## src/rtl/movimento_seq.sv

```systemverilog
// Walking-sprite animation across a row of seven-segment digits.
// Advances come from a programmable prescaler (run) or from step-button edges.

module movimento_seq_digit #(
  parameter int PW       = 2,
  parameter int IDX      = 0,
  parameter bit ACT_LOW  = 1'b1
) (
  input  logic [PW-1:0] i_pos,
  input  logic          i_frame,
  output logic [6:0]    o_seg
);
  localparam logic [6:0]    G0  = 7'b1100011;
  localparam logic [6:0]    G1  = 7'b0011101;
  localparam logic [PW-1:0] ME  = PW'(IDX);

  logic [6:0] w_glyph;

  always_comb begin
    w_glyph = 7'b0;
    if (i_pos == ME) w_glyph = i_frame ? G1 : G0;
  end

  assign o_seg = ACT_LOW ? ~w_glyph : w_glyph;
endmodule

module movimento_seq #(
  parameter int DIGITS         = 4,
  parameter int DIV_W          = 8,
  parameter bit SEG_ACTIVE_LOW = 1'b1,
  localparam int PW            = (DIGITS > 1) ? $clog2(DIGITS) : 1
) (
  input  logic                  clkd,
  input  logic                  reset,
  input  logic                  run,
  input  logic                  step,
  input  logic [1:0]            mode,
  input  logic [DIV_W-1:0]      speed,
  output logic [7*DIGITS-1:0]   seg,
  output logic [DIGITS-1:0]     dp,
  output logic [PW-1:0]         pos,
  output logic                  frame,
  output logic                  tick
);
  localparam logic [0:0]    ST_IDLE = 1'b0;
  localparam logic [0:0]    ST_RUN  = 1'b1;
  localparam logic [PW-1:0] LAST    = PW'(DIGITS - 1);

  logic [0:0]       r_state;
  logic [DIV_W-1:0] r_cnt;
  logic             r_tick;
  logic [PW-1:0]    r_pos;
  logic             r_frame;
  logic             r_dir;      // 0 = moving right, 1 = moving left
  logic             r_step_q;

  logic [PW-1:0]    w_pos_nxt;
  logic             w_dir_nxt;
  logic [DIV_W-1:0] w_cnt_inc;

  always_comb begin
    w_pos_nxt = r_pos;
    w_dir_nxt = r_dir;
    case (mode)
      2'b00: w_pos_nxt = (r_pos == LAST) ? '0 : r_pos + 1'b1;
      2'b01: w_pos_nxt = (r_pos == '0) ? LAST : r_pos - 1'b1;
      2'b10: begin
        if (DIGITS > 1) begin
          if (!r_dir) begin
            if (r_pos == LAST) begin
              w_dir_nxt = 1'b1;
              w_pos_nxt = LAST - 1'b1;
            end else begin
              w_pos_nxt = r_pos + 1'b1;
            end
          end else begin
            if (r_pos == '0) begin
              w_dir_nxt = 1'b0;
              w_pos_nxt = PW'(1);
            end else begin
              w_pos_nxt = r_pos - 1'b1;
            end
          end
        end
      end
      default: ;
    endcase
  end

  // A committed tick clears the prescaler, so cnt never wraps even if speed drops.
  assign w_cnt_inc = r_tick ? '0 : r_cnt + 1'b1;

  always_ff @(posedge clkd) begin
    if (reset) begin
      r_state  <= ST_IDLE;
      r_cnt    <= '0;
      r_tick   <= 1'b0;
      r_pos    <= '0;
      r_frame  <= 1'b0;
      r_dir    <= 1'b0;
      r_step_q <= 1'b0;
    end else begin
      r_step_q <= step;
      r_tick   <= 1'b0;
      // The advance flagged by tick lands one edge later.
      if (r_tick) begin
        r_pos   <= w_pos_nxt;
        r_dir   <= w_dir_nxt;
        r_frame <= ~r_frame;
      end
      case (r_state)
        ST_IDLE: begin
          if (run) begin
            r_state <= ST_RUN;
            r_cnt   <= '0;
            r_tick  <= (speed == '0);
          end else if (step && !r_step_q) begin
            r_tick <= 1'b1;
          end
        end
        default: begin
          if (!run) begin
            r_state <= ST_IDLE;
          end else begin
            r_cnt  <= w_cnt_inc;
            r_tick <= (w_cnt_inc >= speed);
          end
        end
      endcase
    end
  end

  for (genvar gi = 0; gi < DIGITS; gi++) begin : g_dig
    movimento_seq_digit #(
      .PW      (PW),
      .IDX     (gi),
      .ACT_LOW (SEG_ACTIVE_LOW)
    ) u_dig (
      .i_pos   (r_pos),
      .i_frame (r_frame),
      .o_seg   (seg[7*gi +: 7])
    );
  end

  assign dp    = SEG_ACTIVE_LOW ? '1 : '0;
  assign pos   = r_pos;
  assign frame = r_frame;
  assign tick  = r_tick;
endmodule

```

## config.mk

```make
export PLATFORM = asap7
export DESIGN_NAME = movimento_seq
export DESIGN_NICKNAME = d
export VERILOG_FILES = /design/src/rtl/movimento_seq.sv
export SDC_FILE = /design/constraint.sdc
export NUM_CORES = 1
export LEC_CHECK = 0
export ABC_AREA = 0
export BUFFER_PORTS_ARGS = -buffer_cell BUFx2_ASAP7_75t_R
export CORE_UTILIZATION = 46
export CORNER = BC
export DETAILED_ROUTE_END_ITERATION = 6
export PLACE_DENSITY = 0.78
export SLEW_MARGIN = 20
export SYNTH_ARGS = -nofsm -noshare
export SYNTH_HDL_FRONTEND = slang
export SYNTH_SLANG_ARGS = --single-unit
```

## constraint.sdc

```tcl
# times in ps, capacitances in fF
create_clock -name clkd -period 200 [get_ports clkd]
set_input_delay 40 -clock clkd [delete_from_list [all_inputs] [get_ports clkd]]
set_output_delay 40 -clock clkd [all_outputs]
set_load 5 [all_outputs]
```

* Yosys cells after proc, flatten, opt, wreduce, memory -nomap -nowiden
Index checks and enable logic that the tools add are counted.
** Operators by class
- Add/sub/neg operators :: 3
- Multiply operators :: 0
- Divide/modulo/power cells :: 0
- Magnitude comparators :: 1
- Eq/ne operators :: 5
- Shift operators :: 0
- Muxes and demuxes :: 23
- Bitwise logic cells :: 5
- Reductions and logical operators :: 8
** Operators with widths (number)
- two-way mux 7 bit :: 5
- two-way mux 8 bit :: 4
- NOT 7 bit :: 4
- two-way mux 2 bit :: 5
- adder 8 x 1 -> 8 bit (second input constant) :: 1
- >= comparator 8 bit :: 1
- logical NOT 8 bit :: 1
- two-way mux 1 bit :: 8
- equality test 2 bit (second input constant) :: 3
- one-hot mux 2 bit (3 select lines) :: 1
- equality test 2 x 1 -> 1 bit (second input constant) :: 2
- logical NOT 2 bit :: 2
- AND reduction 2 bit :: 2
- nonzero test 3 bit :: 1
- adder 2 x 1 -> 2 bit (second input constant) :: 1
- subtractor 2 x 1 -> 2 bit (second input constant) :: 1
- logical AND 1 bit :: 1
- logical NOT 1 bit :: 1
- NOT 1 bit :: 1
** Storage, ports and cells
- Bits in registers :: 15
- Bits in latches :: 0
- RAM bits :: 0
- ROM bits :: 0
- Input port bits :: 14
- Output and inout port bits :: 36
- Logic and storage cells :: 52
- Memories :: 0

* Depth between registers and ports, before layout
Gate-level depths: netlist (run 1).
- Depth in word-level cells :: 5
- Depth in mapped cells :: 8
- Mapped depth without buffers :: 6

* Hierarchy
Synthesis (run 1) repeated with hierarchy kept, for this count alone.
** Unflattened totals
- Cell total of the unflattened synthesis :: 160
- Area total of the unflattened synthesis :: 18.356 um^2
** Modules (own cells, without submodules)
- movimento_seq :: instances 1, cells an instance 126, area each 15.455 um^2, sequential area each 4.374 um^2
- movimento_seq_digit at g_dig[1].u_dig ... :: instances 2, cells an instance 9, area each 0.714 um^2, sequential area each 0.000 um^2
- movimento_seq_digit at g_dig[0].u_dig :: instances 1, cells an instance 8, area each 0.816 um^2, sequential area each 0.000 um^2
- movimento_seq_digit at g_dig[3].u_dig :: instances 1, cells an instance 8, area each 0.656 um^2, sequential area each 0.000 um^2

* Least setup slack after synthesis (run 1)
No wires, ideal clock.
- Path type :: flip-flop to flip-flop
- Start point :: reg r_cnt[0]
- End point :: reg r_tick, in the netlist tick
- Library setup time :: 14.6 ps
- Arrival :: 194.6 ps
- Data required time :: 185.4 ps
- Path slack :: -9.2 ps
- Stages on the path, launching flop included :: 9
- Path buffers :: 2
- Period minus slack after synthesis :: 209.2 ps
- Cell sequence :: DFFHQNx1 BUFx6f OR4x1 BUFx6f XNOR2x1 OA33x2 AO22x2 MAJx2 AOI211x1
** Between the ends
- Longest elaborated chain between the ends :: 5
** RTL lines
- start, declared :: RTL line 50 : logic [DIV_W-1:0] r_cnt;
- start signal, assigned :: RTL line 125 : r_cnt <= w_cnt_inc;
- adder 8 x 1 -> 8 bit :: RTL line 91 : assign w_cnt_inc = r_tick ? '0 : r_cnt + 1'b1;
- two-way mux 8 bit :: RTL line 91
- >= comparator 8 bit :: RTL line 126 : r_tick <= (w_cnt_inc >= speed);
- two-way mux 1 bit :: RTL line 122 : if (!run) begin
- two-way mux 1 bit :: RTL line 111 : case (r_state)
- end signal, assigned :: RTL line 116 : r_tick <= (speed == '0);
- end signal, assigned :: RTL line 126
- end, declared :: RTL line 51 : logic r_tick;
Every way passes these cells.
A chain may end at the register's enable or synchronous reset.

* Worst setup path in the final report (run 1)
- Start point :: reg r_cnt[1]
- End point :: reg r_tick, in the netlist tick
The elaborated chain is that of the path after synthesis.

==> results.sh, run 1 <==
export IMPL_p_total_uw=225
export IMPL_row_count=22
export IMPL_coreArea_um2=36.6
export IMPL_cts_sinks=15
export IMPL_final_period_utilization=0.973
export IMPL_cap_violations=0
export IMPL_ir_drop_v=0.00262
export IMPL_cts_reportedPaths_clkPinSlew_ps=20
export IMPL_drt_total_wl_um=351
export IMPL_ys_warn_count=1
export IMPL_grt_overflow_total=0
export IMPL_max_freq_mhz=5140
export IMPL_ys_async_sr_fraction=0
export IMPL_fin_cells=233
export IMPL_synth_top_area_cell="DFFHQNx1"
export IMPL_wire_per_inst_um=1.51
export IMPL_die_area_um2=67.4
export IMPL_fin_area_um2=21.4
export IMPL_drv_slew=0
export IMPL_crit_arrival_ps=217
export IMPL_crit_start="r_cnt[1]$_SDFFE_PP0P_"
export IMPL_syn_to_final_growth_pct=20.6
export IMPL_gr_usage_all_layers=0.0663
export IMPL_period_minus_slack_ps=195
export IMPL_seq_area_frac_synth=0.247
export IMPL_initial_core_util=0.485
export IMPL_synth_area_leaders="DFFHQNx1 25%, BUFx2 11%, OR3x1 6.4%"
export IMPL_postRouteAntennaNets=0
export IMPL_routabilityCongestion=0.518
export IMPL_leakage_nw=15.9
export IMPL_post_route_drc_count=0
export IMPL_finalHoldViolCount=0
export IMPL_cts_buffer_depth=2
export IMPL_clk_latency_ps=32
export IMPL_boundaryPins=50
export IMPL_setup_slack_ps=5.41
export IMPL_critical_path_max_stage_delay_ps=42
export IMPL_worstSetupStartpointType="register"
export IMPL_crit_path_max_fanout=6
export IMPL_drt_iter0_drc=10
export IMPL_status="complete, no violations"
export IMPL_grt_pass1_vias=1328
export IMPL_hold_buffers=0
export IMPL_min_from="reset"
export IMPL_hp_class="input pin to register"
export IMPL_die_width_um=8.21
export IMPL_grt_pass1_wl_um=580
export IMPL_antenna_cells=0
export IMPL_power_density_nw_per_um2=10500
export IMPL_setup_tns_ps=0
export IMPL_maxSlewHeadroom=0.819
export IMPL_avgSynthCellArea_um2=0.114
export IMPL_regToRegStartpoint="r_cnt[1]$_SDFFE_PP0P_"
export IMPL_cp_num_buf_inv=1
export IMPL_worst_setup_path_type="register to register"
export IMPL_cp_required_ps=223
export IMPL_cp_cell_sequence="OR4x2, BUFx3, OA21x2, OR3x1, MAJx2, AOI211x1"
export IMPL_end_kind="register"
export IMPL_cts_root_buf="BUFx2"
export IMPL_wl_m2_um=130
export IMPL_place_hpwl_um=287
export IMPL_dp_cells=227
export IMPL_via_count=1430
export IMPL_drive_gt1_frac=0.566
export IMPL_h_tree_depth=1
export IMPL_setup_violations_final=0
export IMPL_utilization=0.585
export IMPL_die_height_um=8.21
export IMPL_cp_slowest_cell="OR4x2"
export IMPL_wl_m3_um=166
export IMPL_grt_max_degree=13
export IMPL_viasPerCell=6.14
export IMPL_dr_pass1_iters=3
export IMPL_place_area_um2=20.9
export IMPL_synthFlopType="DFFHQNx1"
export IMPL_worst_slew_pin_transition_ps=57.8
export IMPL_cts_made_buffers=3
export IMPL_synth_distinct_cells=36
export IMPL_skew_ps=2.22
export IMPL_nets=204
export IMPL_portBuffers=45
export IMPL_post_place_ws_ps=3.64
export IMPL_yosysTopAreaCellShare=0.247
export IMPL_cts_tree="built"
export IMPL_syn_area_um2=17.7
export IMPL_synth_seq_cells=15
export IMPL_hold_worst_slack_ps=15.9
export IMPL_wl_m4_um=38
export IMPL_synthCells=155
export IMPL_critical_path_top_delay_family="simple AND/OR/NAND/NOR gates"
export IMPL_rsz0062_at_grt="no"
-- synth_stat cells, drive strengths merged (2+ instances only) --
| library cell | n |
|---|---|
| OR3 | 16 |
| MAJ | 3 |
| OR4 | 2 |
| AND3 | 4 |
| OAI21 | 4 |
| OA211 | 5 |
| OR2 | 7 |
| OAI22 | 5 |
| INV | 15 |
| OA21 | 6 |
| OA31 | 2 |
| NAND2 | 7 |
| AND2 | 9 |
| XNOR2 | 2 |
| DFFHQN | 15 |
| BUF | 31 |
| AO21 | 5 |
| NOR2 | 5 |
-- per-layer routing --
| metal | GRT usage | vias up | part of all wire |
|---|---|---|---|
| M6 | 0 | 0 | 0 |
| M7 | 0 | - | 0 |
| M5 | 0.0174 | 0 | 0.043 |
| M2 | 0.138 | 736 | 0.37 |
| M3 | 0.136 | 98 | 0.47 |
| M4 | 0.0319 | 28 | 0.11 |
| M1 | - | 568 | - |
-- what timing repair did --
item / CTS / global route
setup buffers: 0 / 2
setup endpoints to repair: 12 / 18
resized for setup: 2 / 3
-- power by group --
group	switching, mW	internal, mW
registers	0.00174	0.114
logic	0.0256	0.0189
clock network	0.0372	0.0267
total	0.0645	0.160
-- cell type report --
class                           instances  area, µm²
Tie cell                                4      0.175
Tap cell                               44       1.28
Inverter                               15      0.671
Timing Repair Buffer                   58       4.42
Fill cell                             209       15.2
Multi-Input combinational cell         93       10.1
Sequential cell                        15       4.42
Clock buffer                            4      0.292
-- layout by cell type, fill, tap and decap left out --
cell type / count
AND2x2: 9
AND3x1: 4
AND4x1: 1
AO211x2: 1
AO21x1: 5
AO221x1: 1
AO22x2: 1
AO32x1: 1
AOI211x1: 1
BUFx2: 49
BUFx3: 13
DFFHQNx1: 12
DFFHQNx2: 3
INVx1: 14
INVx2: 1
MAJx2: 3
NAND2x1: 7
NAND3x1: 1
NOR2x1: 5
NOR3x1: 1
OA211x2: 5
OA21x2: 6
OA31x2: 2
OA33x2: 1
OAI21x1: 4
OAI22x1: 5
OR2x2: 7
OR3x1: 13
OR3x2: 2
OR3x4: 1
OR4x1: 1
OR4x2: 1
OR5x1: 1
TIEHIx1: 4
XNOR2x1: 1
XNOR2x2: 1
XOR2x2: 1
-- cell families after synthesis --
kind of cell    share of synthesized area
buf+inv                             0.180
other cells                       0.00247
simple gates                        0.283
fa+ha+maj                          0.0222
flops                               0.247
xor+xnor                           0.0279
compound gates                      0.238
-- registers in the layout (all words and copies together) (netlist names) --
| signal | flops |
|---|---|
| tick | 1 |
| r_cnt | 8 |
| pos | 2 |
| r_dir | 1 |
| r_state | 1 |
| frame | 1 |
| r_step_q | 1 |
-- path summary, 6_finish.rpt --
path	cells after the start	slack [ps]	endpoint
worst max-delay path	6	5	tick$_SDFF_PP0_
worst min-delay path	2	16	tick$_SDFF_PP0_
worst max register to register	6	5	tick$_SDFF_PP0_
worst min register to register	2	47	r_cnt[7]$_SDFFE_PP0P_
(Power assumes the default switching activity.)
==> run 2: changes to the inputs <==
Settings changed: CELL_PAD_IN_SITES_DETAIL_PLACEMENT from default to 1, CELL_PAD_IN_SITES_GLOBAL_PLACEMENT from default to 1, CORE_UTILIZATION 46 to 34, PLACE_DENSITY 0.78 to default, PLACE_DENSITY_LB_ADDON from default to 0.1, SKIP_LAST_GASP from default to 1.
==> results.sh, run 2 (same netlist as run 1, synthesis figures left out) <==
export IMPL_cp_depth=6
export IMPL_cts_sinks=15
export IMPL_cp_num_buf_inv=0
export IMPL_max_freq_mhz=5110
export IMPL_coreArea_um2=50.4
export IMPL_portBuffers=45
export IMPL_antenna_cells=0
export IMPL_worstSetupStartpointType="register"
export IMPL_place_hpwl_um=344
export IMPL_cap_violations=0
export IMPL_fin_area_um2=22.3
export IMPL_grt_pass1_vias=1426
export IMPL_ir_drop_v=0.00334
export IMPL_row_count=26
export IMPL_drv_slew=0
export IMPL_cp_slowest_cell="OR4x2"
export IMPL_finalHoldViolCount=0
export IMPL_status="complete, no violations"
export IMPL_cp_cell_sequence="OR4x2, XNOR2x1, OA33x2, AO22x2, MAJx2, AOI211x1"
export IMPL_mostFrequentLayoutCells="48 x BUFx2, 19 x BUFx3, 14 x INVx1"
export IMPL_p_total_uw=254
export IMPL_crit_arrival_ps=218
export IMPL_grt_overflow_total=0
export IMPL_r2r_setup_slack_ps=4
export IMPL_boundaryPins=50
export IMPL_critical_path_max_stage_delay_ps=43
export IMPL_hold_depth=2
export IMPL_drt_iter0_drc=8
export IMPL_power_density_nw_per_um2=11400
export IMPL_setup_violations_final=0
export IMPL_dr_pass1_iters=2
export IMPL_min_from="reset"
export IMPL_nets=210
export IMPL_cts_tree="built"
export IMPL_viasPerCell=5.78
export IMPL_postRouteAntennaNets=0
export IMPL_die_height_um=9.22
export IMPL_r2r_end="tick$_SDFF_PP0_"
export IMPL_worstRegToRegCells=6
export IMPL_maxSlewHeadroom=0.815
export IMPL_cts_reportedPaths_clkPinSlew_ps=22
export IMPL_worst_slew_pin_transition_ps=59.2
export IMPL_rsz0062_at_grt="yes"
export IMPL_place_area_um2=21.5
export IMPL_fin_cells=247
export IMPL_drt_total_wl_um=408
export IMPL_cts_buffer_depth=2
export IMPL_end_kind="register"
export IMPL_dp_cells=240
export IMPL_gr_usage_all_layers=0.0596
export IMPL_hold_buffers=0
export IMPL_drive_gt1_frac=0.579
export IMPL_initial_core_util=0.352
export IMPL_routabilityCongestion=0.492
export IMPL_die_area_um2=85.1
export IMPL_h_tree_depth=1
export IMPL_setup_slack_ps=4.11
export IMPL_crit_path_max_fanout=7
export IMPL_syn_to_final_growth_pct=25.8
export IMPL_final_common_cell="BUFx2"
export IMPL_hp_class="input pin to register"
export IMPL_via_count=1428
export IMPL_skew_ps=3.38
export IMPL_grt_max_degree=13
export IMPL_cts_made_buffers=3
export IMPL_post_route_drc_count=0
export IMPL_clk_latency_ps=33
export IMPL_worst_setup_path_type="register to register"
export IMPL_final_period_utilization=0.979
export IMPL_regToRegStartpoint="r_cnt[1]$_SDFFE_PP0P_"
export IMPL_hold_end="tick$_SDFF_PP0_"
export IMPL_cp_required_ps=222
export IMPL_post_place_ws_ps=0.738
export IMPL_grt_pass1_wl_um=657
export IMPL_wire_per_inst_um=1.65
export IMPL_largest_reg_flops=8
export IMPL_leakage_nw=17.0
export IMPL_die_width_um=9.22
export IMPL_cts_root_buf="BUFx2"
export IMPL_period_minus_slack_ps=196
export IMPL_critical_path_top_delay_family="compound AO/OA/AOI/OAI gates"
export IMPL_largest_register="r_cnt"
run 2: worst max path at each step:
stage                               start              end  slack, ps
finish              r_cnt[1]$_SDFFE_PP0P_  tick$_SDFF_PP0_          4
global route          pos[1]$_SDFFE_PP0P_          seg[16]      -0.01
CTS                    frame$_SDFFE_PP0P_          seg[12]          2
detailed placement  r_cnt[1]$_SDFFE_PP0P_  tick$_SDFF_PP0_        0.7
global placement    r_cnt[1]$_SDFFE_PP0P_  tick$_SDFF_PP0_          4
floorplan           r_cnt[1]$_SDFFE_PP0P_  tick$_SDFF_PP0_         -7
run 2: through the flow:
step | TNS [ps] | utilization | hold WS [ps]
global route | -0.0183 | 0.443 | 16.6
finish | 0 | 0.443 | 17.4
global placement | 0 | 0.427 | 46.9
detailed placement | 0 | 0.427 | 46.9
floorplan | -7.31 | - | 35.3
CTS | 0 | 0.439 | 17.0
run 2: area by class of cell:
cell class / count / area (µm²)
fill: 382 / 28.1
tap: 52 / 1.52
sequential: 15 / 4.42
timing repair buffer: 64 / 4.94
multi-input combinational: 93 / 10.1
inverter: 15 / 0.671
tie: 4 / 0.175
clock buffer: 4 / 0.452
run 2: worst reg2reg max path, stage by stage (launching register included):
cell	delay, ps
DFFHQNx1	41
OR4x2	43
XNOR2x1	23
OA33x2	30
AO22x2	18
MAJx2	19
AOI211x1	10
run 2: report_power, final:
part | internal, mW | total, mW | switching, mW
clock network | 0.0539 | 0.0927 | 0.0388
logic | 0.0191 | 0.0451 | 0.0260
registers | 0.114 | 0.116 | 0.00173
run 2: repair_timing:
action | in CTS | in global routing
setup endpoints to repair | 16 | 13
pin swaps | 0 | 3
setup buffers | 1 | 2
resized for setup | 4 | 1
hold endpoints to repair | 0 | 0
run 2: per-layer routing:
| layer | GRT usage | share of wire | up-vias | wire (µm) |
|---|---|---|---|---|
| M1 | - | - | 581 | - |
| M2 | 0.125 | 0.41 | 764 | 169 |
| M3 | 0.123 | 0.48 | 71 | 195 |
| M4 | 0.0171 | 0.071 | 12 | 29 |
| M5 | 0.0229 | 0.032 | 0 | 13 |
| M6 | 0 | 0 | 0 | 0 |
| M7 | 0 | 0 | - | 0 |
==> run 3: changes to the inputs <==
Settings changed: ABC_AREA 0 to 1.
==> results.sh, run 3 <==
export IMPL_grt_max_degree=13
export IMPL_crit_arrival_ps=155
export IMPL_netlist_top_cells_count="27 x INVx1, 22 x BUFx2, 20 x NAND2x1, 17 x NOR2x1, 15 x DFFHQNx1"
export IMPL_drive_gt1_frac=0.397
export IMPL_rsz0062_at_grt="yes"
export IMPL_cts_root_buf="BUFx2"
export IMPL_synth_distinct_cells=26
export IMPL_final_common_cell="BUFx2"
export IMPL_syn_to_final_growth_pct=23.5
export IMPL_yosys_area_share_adder=0
export IMPL_coreArea_um2=51.2
export IMPL_synth_xor_area_frac=0
export IMPL_place_hpwl_um=345
export IMPL_maxSlewHeadroom=0.820
export IMPL_skew_ps=2.63
export IMPL_finalHoldViolCount=0
export IMPL_final_period_utilization=0.973
export IMPL_die_height_um=9.34
export IMPL_power_density_nw_per_um2=12300
export IMPL_regToRegStartpoint="r_cnt[1]$_SDFFE_PP0P_"
export IMPL_avgSynthCellArea_um2=0.106
export IMPL_cts_buffer_depth=2
export IMPL_synth_top_area_cell="DFFHQNx1"
export IMPL_via_count=1433
export IMPL_wire_per_inst_um=1.54
export IMPL_gr_usage_all_layers=0.0598
export IMPL_yosysTopAreaCellShare=0.239
export IMPL_die_width_um=9.34
export IMPL_end_kind="output pin"
export IMPL_post_route_drc_count=0
export IMPL_synthFlopType="DFFHQNx1"
export IMPL_cap_violations=0
export IMPL_worstRegToRegCells=9
export IMPL_min_from="reset"
export IMPL_leakage_nw=15.4
export IMPL_synthCells=173
export IMPL_multi_input_area_um2=10.8
export IMPL_setup_violations_final=0
export IMPL_worst_slew_pin_transition_ps=57.5
export IMPL_yosys_area_share_simple=0.337
export IMPL_synth_comb_area_leader="simple AND/OR/NAND/NOR gates"
export IMPL_seq_area_frac_synth=0.239
export IMPL_worstSetupStartpointType="register"
export IMPL_cts_made_buffers=3
export IMPL_crit_start="pos[1]$_SDFFE_PP0P_"
export IMPL_hold_depth=2
export IMPL_status="complete, no violations"
export IMPL_worst_setup_path_type="register to output pin"
export IMPL_setup_tns_ps=0
export IMPL_synth_seq_cells=15
export IMPL_synth_area_leaders="DFFHQNx1 24%, NAND2x1 9.5%, BUFx2 8.8%"
export IMPL_hp_class="input pin to register"
export IMPL_initial_core_util=0.358
export IMPL_r2r_end="tick$_SDFF_PP0_"
export IMPL_die_area_um2=87.3
export IMPL_drt_iter0_drc=12
export IMPL_portBuffers=45
export IMPL_ir_drop_v=0.00319
export IMPL_dr_pass1_iters=3
export IMPL_grt_pass1_wl_um=660
export IMPL_ys_warn_count=1
export IMPL_viasPerCell=5.49
export IMPL_cp_required_ps=160
export IMPL_yosysMostFrequentCell="INVx1"
export IMPL_nets=224
export IMPL_clk_latency_ps=33
export IMPL_row_count=26
export IMPL_postRouteAntennaNets=0
export IMPL_r2r_setup_slack_ps=12
export IMPL_cts_reportedPaths_clkPinSlew_ps=21
export IMPL_ys_async_sr_fraction=0
export IMPL_routabilityCongestion=0.548
export IMPL_largest_reg_flops=8
export IMPL_grt_pass1_vias=1505
export IMPL_utilization=0.442
export IMPL_antenna_cells=0
export IMPL_cts_sinks=15
export IMPL_largest_register="r_cnt"
export IMPL_num_fill_cells=382
export IMPL_seq_area_um2=4.39
export IMPL_crit_path_max_fanout=5
export IMPL_boundaryPins=50
export IMPL_drv_slew=0
export IMPL_hold_end="r_dir$_SDFFE_PP0P_"
export IMPL_drt_total_wl_um=403
export IMPL_synth_compound_gate_area_share=0.251
export IMPL_mostFrequentLayoutCells="48 x BUFx2, 27 x INVx1, 20 x NAND2x1"
export IMPL_cts_tree="built"
export IMPL_max_freq_mhz=5140
export IMPL_syn_area_um2=18.3
export IMPL_h_tree_depth=1
export IMPL_grt_overflow_total=0
export IMPL_period_minus_slack_ps=195
## run 3: cell types whose count changed in the layout (fill, tap and decap cells not counted), sizes merged, moves of 6 or more
cell and change:
NOR2 +14, BUF -12, OAI21 +6, AOI21 +13, NAND2 +13, INV +15
OR2 -7, OR3 -15
## run 3: timing repair
item                       4_1_cts  5_1_grt
setup endpoints to repair       12       10
gates resized for setup          1        1
hold buffers                     0        0
setup buffers                    1        2
pin swaps                        0        1
## run 3: worst max path at each step
stage          depth (start not counted)         endpoint
4_1_cts                                4          seg[16]
5_1_grt                                4          seg[25]
3_3_place_gp                           9  tick$_SDFF_PP0_
2_1_floorplan                          4          seg[10]
6_report                               4          seg[23]
3_5_place_dp                           9  tick$_SDFF_PP0_
## run 3: where the power goes
group | total (mW) | internal (mW) | switching (mW)
Combinational | 0.0675 | 0.0229 | 0.0446
Clock | 0.0928 | 0.0539 | 0.0390
Sequential | 0.117 | 0.115 | 0.00228
Total | 0.277 | 0.192 | 0.0858
## run 3: final cells by class
| class | count | share of cell area |
|---|---|---|
| inverters | 30 | 0.0612 |
| tie cells | 4 | 0.00773 |
| multi-input cells | 104 | 0.478 |
| well taps | 52 | 0.0670 |
| clock buffers | 4 | 0.0200 |
| flip-flops and latches | 15 | 0.194 |
| repair buffers | 52 | 0.172 |
## run 3: critical path, stage by stage (launching register included)
cell and delay, ps:
DFFHQNx1 42, BUFx3 18, NOR2x1 20, NAND2x1 18
BUFx2 23
## run 3: logic make-up after synthesis
family / after synthesis
simple gates: 63
flops: 15
buf+inv: 53
other cells: 1
compound gates: 41
## run 3: routing by layer
metal | vias up | routed length (µm) | GRT usage
M7 | - | 0 | 0
M6 | 0 | 0 | 0
M5 | 0 | 23 | 0.0220
M4 | 34 | 25 | 0.0258
M3 | 61 | 202 | 0.128
M2 | 740 | 151 | 0.113
M1 | 598 | - | -
## run 3: through the flow
stage	area, µm²	hold slack (ps)	instances	power [mW]	setup slack (ps)
after global placement	21.9	42.0	254	0.188	15.6
after detailed placement	21.9	42.6	254	0.189	10.5
after floorplan	18.5	34.7	176	0.172	9.46
after CTS	22.4	15.3	259	0.280	0.940
after global routing	22.6	14.1	261	0.287	-2.42
final	22.6	15.4	261	0.277	5.43
